[config.mk]
export PLATFORM = ihp-sg13g2
export DESIGN_NAME = control_fsm
export DESIGN_NICKNAME = d
export VERILOG_FILES = /design/src/rtl/ctrl_pkg.sv /design/src/rtl/ctrl_perf_cnt.sv /design/src/rtl/control_fsm.sv
export SDC_FILE = /design/constraint.sdc
export NUM_CORES = 1
export LEC_CHECK = 0
export BUFFER_PORTS_ARGS = -buffer_cell sg13g2_buf_2
export CORE_AREA = 20 20 83 86
export DETAILED_ROUTE_END_ITERATION = 6
export DIE_AREA = 0 0 103 106
export SYNTH_ARGS = -nofsm -noshare
export SYNTH_HDL_FRONTEND = slang
export SYNTH_SLANG_ARGS = --single-unit
[constraint.sdc]
create_clock -name clk -period 0.95 [get_ports clk]
set_clock_uncertainty 0.1 [all_clocks]
set_input_delay 0.0475 -clock clk [delete_from_list [all_inputs] [get_ports clk]]
set_output_delay 0.0475 -clock clk [all_outputs]
set_load 0.01 [all_outputs]
[src/rtl/ctrl_pkg.sv]
// Shared types and encodings for the multicycle MIPS control unit: state enum,
// 3-bit opcode map and the datapath mux select encodings.
package ctrl_pkg;

    typedef enum logic [2:0] {
        FETCH  = 3'd0,
        DECODE = 3'd1,
        EXEC   = 3'd2,
        MEM    = 3'd3,
        WB     = 3'd4
    } state_t;

    localparam logic [2:0] OP_RTYPE = 3'd0;
    localparam logic [2:0] OP_SLT   = 3'd1;
    localparam logic [2:0] OP_J     = 3'd2;
    localparam logic [2:0] OP_JAL   = 3'd3;
    localparam logic [2:0] OP_LW    = 3'd4;
    localparam logic [2:0] OP_SW    = 3'd5;
    localparam logic [2:0] OP_BEQ   = 3'd6;
    localparam logic [2:0] OP_ADDI  = 3'd7;

    localparam logic [1:0] ALUOP_FUNCT = 2'b00;
    localparam logic [1:0] ALUOP_ADD   = 2'b01;
    localparam logic [1:0] ALUOP_SUB   = 2'b10;
    localparam logic [1:0] ALUOP_ADDI  = 2'b11;

    localparam logic [1:0] SRCB_REGB = 2'b00;
    localparam logic [1:0] SRCB_ONE  = 2'b01;
    localparam logic [1:0] SRCB_IMM  = 2'b10;

    localparam logic [1:0] REGDST_RT  = 2'b00;
    localparam logic [1:0] REGDST_RD  = 2'b01;
    localparam logic [1:0] REGDST_R31 = 2'b10;

    localparam logic [1:0] M2R_ALU = 2'b00;
    localparam logic [1:0] M2R_MEM = 2'b01;
    localparam logic [1:0] M2R_PC  = 2'b10;

    localparam logic [1:0] PCSRC_ALU    = 2'b00;
    localparam logic [1:0] PCSRC_BRANCH = 2'b01;
    localparam logic [1:0] PCSRC_JUMP   = 2'b10;

endpackage

[src/rtl/ctrl_perf_cnt.sv]
// Free-running cycle counter and retired-instruction counter, both wrapping
// modulo 2^CNT_W and cleared by rst.
module ctrl_perf_cnt #(
    parameter int CNT_W = 32
) (
    input  logic             clk,
    input  logic             rst,
    input  logic             instr_done,
    output logic [CNT_W-1:0] cycle_cnt,
    output logic [CNT_W-1:0] instr_cnt
);

    logic [CNT_W-1:0] cycle_reg;
    logic [CNT_W-1:0] instr_reg;

    always_ff @(posedge clk) begin
        if (rst) begin
            cycle_reg <= '0;
            instr_reg <= '0;
        end else begin
            cycle_reg <= cycle_reg + CNT_W'(1);
            if (instr_done) begin
                instr_reg <= instr_reg + CNT_W'(1);
            end
        end
    end

    assign cycle_cnt = cycle_reg;
    assign instr_cnt = instr_reg;

endmodule

[src/rtl/control_fsm.sv]
// Multicycle control FSM: FETCH/DECODE/EXEC/MEM/WB with mem_req/mem_ack stalls.
// Define CTRL_PERF_CNT_EN to add the cycle_cnt/instr_cnt performance counters.
module control_fsm
    import ctrl_pkg::*;
#(
    parameter int OPCODE_W = 4,
    parameter int CNT_W    = 32
) (
    input  logic                clk,
    input  logic                rst,
    input  logic [OPCODE_W-1:0] opcode,
    input  logic                alu_zero,
    input  logic                mem_ack,
    output logic                pc_write,
    output logic                ir_write,
    output logic                mem_req,
    output logic                mem_we,
    output logic                sig_iord,
    output logic [1:0]          sig_ALUop,
    output logic                sig_ALUsrcA,
    output logic [1:0]          sig_ALUsrcB,
    output logic [1:0]          sig_regDst,
    output logic [1:0]          sig_memtoReg,
    output logic                sig_regWrite,
    output logic [1:0]          sig_pcSrc,
    output logic                sign_or_zero,
    output logic                illegal_op,
    output logic                instr_done
`ifdef CTRL_PERF_CNT_EN
    ,
    output logic [CNT_W-1:0]    cycle_cnt,
    output logic [CNT_W-1:0]    instr_cnt
`endif
);

    if (OPCODE_W < 3 || CNT_W < 1) begin : g_param_check
        $error("control_fsm: OPCODE_W must be >= 3 and CNT_W >= 1");
    end

    state_t     state_reg, state_next;
    logic [2:0] op_reg, op_next;
    logic       op_legal;

    // Only the low three bits carry the opcode map; anything above must be zero.
    if (OPCODE_W > 3) begin : g_wide_op
        assign op_legal = ~|opcode[OPCODE_W-1:3];
    end else begin : g_narrow_op
        assign op_legal = 1'b1;
    end

    always_ff @(posedge clk) begin
        if (rst) begin
            state_reg <= FETCH;
            op_reg    <= '0;
        end else begin
            state_reg <= state_next;
            op_reg    <= op_next;
        end
    end

    always_comb begin
        state_next   = state_reg;
        op_next      = op_reg;
        pc_write     = 1'b0;
        ir_write     = 1'b0;
        mem_req      = 1'b0;
        mem_we       = 1'b0;
        sig_iord     = 1'b0;
        sig_ALUop    = ALUOP_FUNCT;
        sig_ALUsrcA  = 1'b0;
        sig_ALUsrcB  = SRCB_REGB;
        sig_regDst   = REGDST_RT;
        sig_memtoReg = M2R_ALU;
        sig_regWrite = 1'b0;
        sig_pcSrc    = PCSRC_ALU;
        sign_or_zero = 1'b1;
        illegal_op   = 1'b0;
        instr_done   = 1'b0;

        // Reset cycle shows the FETCH request but suppresses every strobe.
        if (rst) begin
            mem_req = 1'b1;
        end else begin
            unique case (state_reg)
                FETCH: begin
                    mem_req = 1'b1;
                    if (mem_ack) begin
                        ir_write    = 1'b1;
                        pc_write    = 1'b1;
                        sig_ALUsrcB = SRCB_ONE;
                        sig_ALUop   = ALUOP_ADD;
                        state_next  = DECODE;
                    end
                end
                DECODE: begin
                    op_next = opcode[2:0];
                    if (!op_legal) begin
                        illegal_op = 1'b1;
                        state_next = FETCH;
                    end else begin
                        state_next = EXEC;
                    end
                end
                EXEC: begin
                    unique case (op_reg)
                        OP_RTYPE, OP_SLT: begin
                            sig_ALUop   = ALUOP_FUNCT;
                            sig_ALUsrcA = 1'b1;
                            state_next  = WB;
                        end
                        OP_ADDI: begin
                            sig_ALUop   = ALUOP_ADDI;
                            sig_ALUsrcB = SRCB_IMM;
                            state_next  = WB;
                        end
                        OP_LW, OP_SW: begin
                            sig_ALUop   = ALUOP_ADD;
                            sig_ALUsrcB = SRCB_IMM;
                            state_next  = MEM;
                        end
                        OP_BEQ: begin
                            sig_ALUop  = ALUOP_SUB;
                            pc_write   = alu_zero;
                            sig_pcSrc  = PCSRC_BRANCH;
                            instr_done = 1'b1;
                            state_next = FETCH;
                        end
                        OP_J, OP_JAL: begin
                            pc_write   = 1'b1;
                            sig_pcSrc  = PCSRC_JUMP;
                            instr_done = 1'b1;
                            state_next = FETCH;
                            if (op_reg == OP_JAL) begin
                                sig_regWrite = 1'b1;
                                sig_regDst   = REGDST_R31;
                                sig_memtoReg = M2R_PC;
                            end
                        end
                        default: state_next = FETCH;
                    endcase
                end
                MEM: begin
                    mem_req  = 1'b1;
                    sig_iord = 1'b1;
                    mem_we   = (op_reg == OP_SW);
                    if (mem_ack) begin
                        if (op_reg == OP_SW) begin
                            instr_done = 1'b1;
                            state_next = FETCH;
                        end else begin
                            state_next = WB;
                        end
                    end
                end
                WB: begin
                    sig_regWrite = 1'b1;
                    instr_done   = 1'b1;
                    state_next   = FETCH;
                    if (op_reg == OP_LW) begin
                        sig_regDst   = REGDST_RT;
                        sig_memtoReg = M2R_MEM;
                    end else if (op_reg == OP_ADDI) begin
                        sig_regDst = REGDST_RT;
                    end else begin
                        sig_regDst = REGDST_RD;
                    end
                end
                default: state_next = FETCH;
            endcase
        end
    end

`ifdef CTRL_PERF_CNT_EN
    ctrl_perf_cnt #(
        .CNT_W(CNT_W)
    ) u_perf_cnt (
        .clk       (clk),
        .rst       (rst),
        .instr_done(instr_done),
        .cycle_cnt (cycle_cnt),
        .instr_cnt (instr_cnt)
    );
`endif

endmodule

==> Yosys cells after proc, flatten, opt, wreduce, memory -nomap -nowiden <==
Index checks and enable logic that the tools add are counted.
{ "op_classes": {"n_eq_ne": 13, "n_mux": 52, "reduce_logical": 10} }
{ "op_table": {"columns": ["op", "n"], "rows": [
  ["1-bit two-way mux", 27],
  ["2-bit two-way mux", 10],
  ["2-bit case mux with 2 select lines", 5],
  ["3-bit equality test, second input constant", 5],
  ["3-bit by 2-bit equality test with 1-bit output, second input constant", 4],
  ["3-bit case mux with 4 select lines", 1],
  ["3-bit two-way mux", 3],
  ["3-bit case mux with 3 select lines", 1],
  ["3-bit OR reduction", 3],
  ["2-bit OR reduction", 4],
  ["3-bit by 1-bit equality test with 1-bit output, second input constant", 2],
  ["3-bit logical NOT", 2],
  ["1-bit case mux with 2 select lines", 3],
  ["2-bit case mux with 3 select lines", 1],
  ["2-bit != test, second input constant", 2],
  ["1-bit case mux with 3 select lines", 1],
  ["2-bit AND reduction", 1]
]} }
{ "word_totals": {"wordCells": 77, "output_inout_bits": 20, "ff_bits": 6} }

==> Depth between registers and ports, before layout <==
{ "depth": {"depth_word": 5, "mapped_depth": 6} }

==> Least setup slack after synthesis <==
OpenSTA, ideal clock, no wires.
{ "synth_path": {"kind": "register -> register", "startpoint": "register state_reg[0]", "endpoint": "register op_reg[0]", "required_ns": 0.732, "arrival_ns": 0.741, "period_less_slack_ns": 0.959, "path_buffers": 0, "setup_slack_ns": -0.009, "stages_incl_launch_ff": 5, "setup_time_ns": 0.118, "cell_sequence": "dfrbpq_1 -> nor2b_2 -> nor2b_2 -> mux2_1 -> nor2b_1"} }
{ "synth_via": {"elab_chain_cells": 1} }
{ "synth_rtl": {"columns": ["element", "line_no", "rtl"], "rows": [
  ["start: declaration", "control_fsm.sv:40", "state_t state_reg, state_next;"],
  ["start signal: assignment", "control_fsm.sv:56", "state_reg <= state_next;"],
  ["3-bit by 1-bit equality test with 1-bit output", "control_fsm.sv:84", "unique case (state_reg)"],
  ["end signal: assignment", "control_fsm.sv:57", "op_reg <= op_next;"],
  ["end: declaration", "control_fsm.sv:41", "logic [2:0] op_reg, op_next;"]
]} }
No other way between the ends.
A chain may end at the register's enable or synchronous reset.

==> Worst setup path after layout <==
{ "layout_path": {"startpoint": "register state_reg[2]", "endpoint": "output port sig_pcSrc[0]"} }
{ "layout_via": {"elab_chain_cells": 3} }
{ "layout_rtl": {"columns": ["element", "line_no", "rtl"], "rows": [
  ["3-bit by 2-bit equality test with 1-bit output", "control_fsm.sv:84", null],
  ["2-bit two-way mux", "control_fsm.sv:84", null],
  ["2-bit two-way mux", "control_fsm.sv:81", "if (rst) begin"],
  ["end: declaration", "control_fsm.sv:25", "output logic [1:0] sig_pcSrc,"]
]} }
No other way between the ends.

==> flow_summary.toml <==
[run_status]
status = "complete, but fails checks"
violations = "setup timing"

[route]
antenna_left = 0
via_per_inst = 5.015
drt-total-wl_um = 3030
vias = 667
drtIter0Drc = 80
drc = 0
post_drt_wl_per_cell_um = 22.78
drtPass1Iterations = 4

[worst_setup_path]
critPathTopFamily = "simple AND/OR/NAND/NOR gates"
crit_start = "state_reg[2]"
cp.buffers_inverters = 1
critical_path_required_ns = 0.80
critical_path.slowest_cell = "dfrbpq_2"
path_class = "reg -> out"
reg2reg_from = "state_reg[0]"
crit_path_end_kind = "output pin"
critPathLaunchType = "register"
crit_arrival_ns = 0.91
crit_fanout = 4
crit_path_cell_trace = "or2_2 > nor2_2 > and3_1 > nor2b_2 > buf_2"
slowest_delay_ns = 0.20

[floorplanning]
top_level_ports = 28
chipWidth_um = 103
dieArea_um2 = 10920
rows = 16
start_util = 0.2601
fp.dieH_um = 106
coreArea_um2 = 3774
nWellTaps = 0

[power_and_ir_drop]
power_frac_seq = 0.569
p_sw_frac = 0.2092
ir_drop_uv = 3073
p_leak_nw = 141.8
pwr-share-comb = 0.224
p_switching_mw = 0.1358
fin_total_pwr_mw = 0.6490
p_clk_frac = 0.207
p_int_mw = 0.5131
p_per_area_nw_per_um2 = 406.5

[global_routing]
antenna_found_initial = 0
gr-usage-all-layers = 0.03709
first_global_vias = 655
grt_max_degree = 8
overflow = 0
grt_pass1_wl_um = 4291

[logic_synthesis]
syn_area_um2 = 981.6
ys_types = 30
yosysWarningCount = 1
synth_top_area_share = 0.2995
avgSynthCellArea_um2 = 12.92
synth.yosys.seq_area_share = 0.2995
yosys_register_bits = 6
synth_area_leader_cell = "dfrbpq_1"
yosys-top-cells-area = "dfrbpq_1 (30%), nor2b_1 (6.5%), mux2_1 (5.5%), nand2b_1 (5.5%), and3_1 (3.9%)"
syn_inst = 76

[timing]
finalMaxSlewViolations = 0
fmax_mhz = 943.1
tns_ns = -1.007
setup_viol = 18
min_period_ns = 1.060
drv_fanout = 0
fin_crit_sh = 1.116
max-slew-margin-rel = 0.9386
finalHoldViolations = 0
rsz0062_at_grt = "true"
layout_setup_ws_ns = -0.1103
worst_pin_slew_ns = 0.1539

[clock_network]
clkLatencyLatePin_ns = 0.14
max-clock-path-buffers = 2
cts.sinks = 6
hold_buffers = 0
clockRootBuffer = "buf_2"
clkSlewWorstSetupHoldPaths_ns = 0.04
cts_buffers = 3
cts_tree = "done"
htreeDepth = 1

[cells_and_area]
antenna_cells = 0
area_growth_pct = 62.66
fill_cells = 262
stdcell_area_um2 = 1597
final_nets = 142
drive_gt1_frac = 0.4962

[placement]
place.gp.congestion = 0.5492
dp_hpwl_um = 2299
placed_cell_area_um2 = 1303
io_buffer_count = 26

[worst_hold_path]
hp-class = "in -> reg"
hp-start = "mem_ack"

[job]
drv_cap = 0
-- power groups by stage --
stage | Sequential, mW | Clock [mW] | Combinational (mW)
finish | 0.369 | 0.134 | 0.145
global route | 0.370 | 0.156 | 0.158
CTS | 0.367 | 0.139 | 0.124
detailed placement | 0.369 | 0 | 0.114
global placement | 0.368 | 0 | 0.111
floorplan | 0.366 | 0 | 0.0765
-- synthesized netlist by cell type (all sizes together) --
library cell,n
inv,6
buf,6
nand2b,6
a21o,1
nor3,5
nand3b,1
dfrbpq,6
nor2,6
and3,3
mux2,3
a21oi,3
a221oi,1
and2,1
or2,3
nand2,5
or3,1
nand4,1
nor4,1
a22oi,2
tiehi,1
xnor2,1
nand3,3
nor2b,9
o21ai,1
-- kinds of logic after synthesis --
group,share of synthesized area
other cells,0.007394
simple gates,0.4381
mux,0.05546
flops,0.2995
buf+inv,0.09797
compound gates,0.08681
xor+xnor,0.01479
-- metrics by stage --
step	cells	hold WS, ns	util	setup slack [ns]
finish	133	0.01145	0.4231	-0.1103
floorplan	82	0.0002794	-	0.02247
CTS	128	0.01093	0.3808	-0.09641
global route	133	0.004782	0.4231	-0.1701
global placement	115	0.1633	0.3452	0.01561
detailed placement	115	0.1685	0.3452	-0.003829
-- cell type report --
| cell class | instances | area, um^2 | share of cell area |
|---|---|---|---|
| tie cells | 7 | 50.80 | 0.03182 |
| repair buffers | 53 | 515.3 | 0.3227 |
| clock buffers | 4 | 34.47 | 0.02159 |
| inverters | 6 | 50.80 | 0.03182 |
| flip-flops and latches | 6 | 304.8 | 0.1909 |
| multi-input cells | 57 | 640.5 | 0.4011 |
-- repair_timing --
action                     in CTS  in global routing
setup buffers                   9                  8
resized for setup              12                 24
pin swaps                       8                 10
setup endpoints to repair      19                 23
-- worst paths after layout --
check             depth (start not counted)            to  slack, ns
setup reg to reg                          4     op_reg[2]      -0.01
setup / recovery                          5  sig_pcSrc[0]      -0.11
hold reg to reg                           3  state_reg[1]       0.33
hold / removal                            3  state_reg[0]       0.01
-- layer usage --
layer	vias to the layer above	track usage	wire, um
Metal1	361	-	-
Metal2	297	0.09977	1756
Metal5	-	0	0
Metal3	9	0.05530	1220
Metal4	0	0	53
-- cells in the final DEF, fill, tap and decap left out, drive strengths merged, types with 5 or more instances in the layout --
master	count
nand2	5
inv	6
dfrbpq	6
nor2b	9
nor3	5
buf	57
nor2	6
nand2b	6
tiehi	7
-- worst reg2reg max path, delay by kind of cell (launching register included) --
family        cells  stage delay (ns)
simple gates      3             0.36
flops             1             0.20
mux               1             0.19
(Power assumes the default switching activity.)
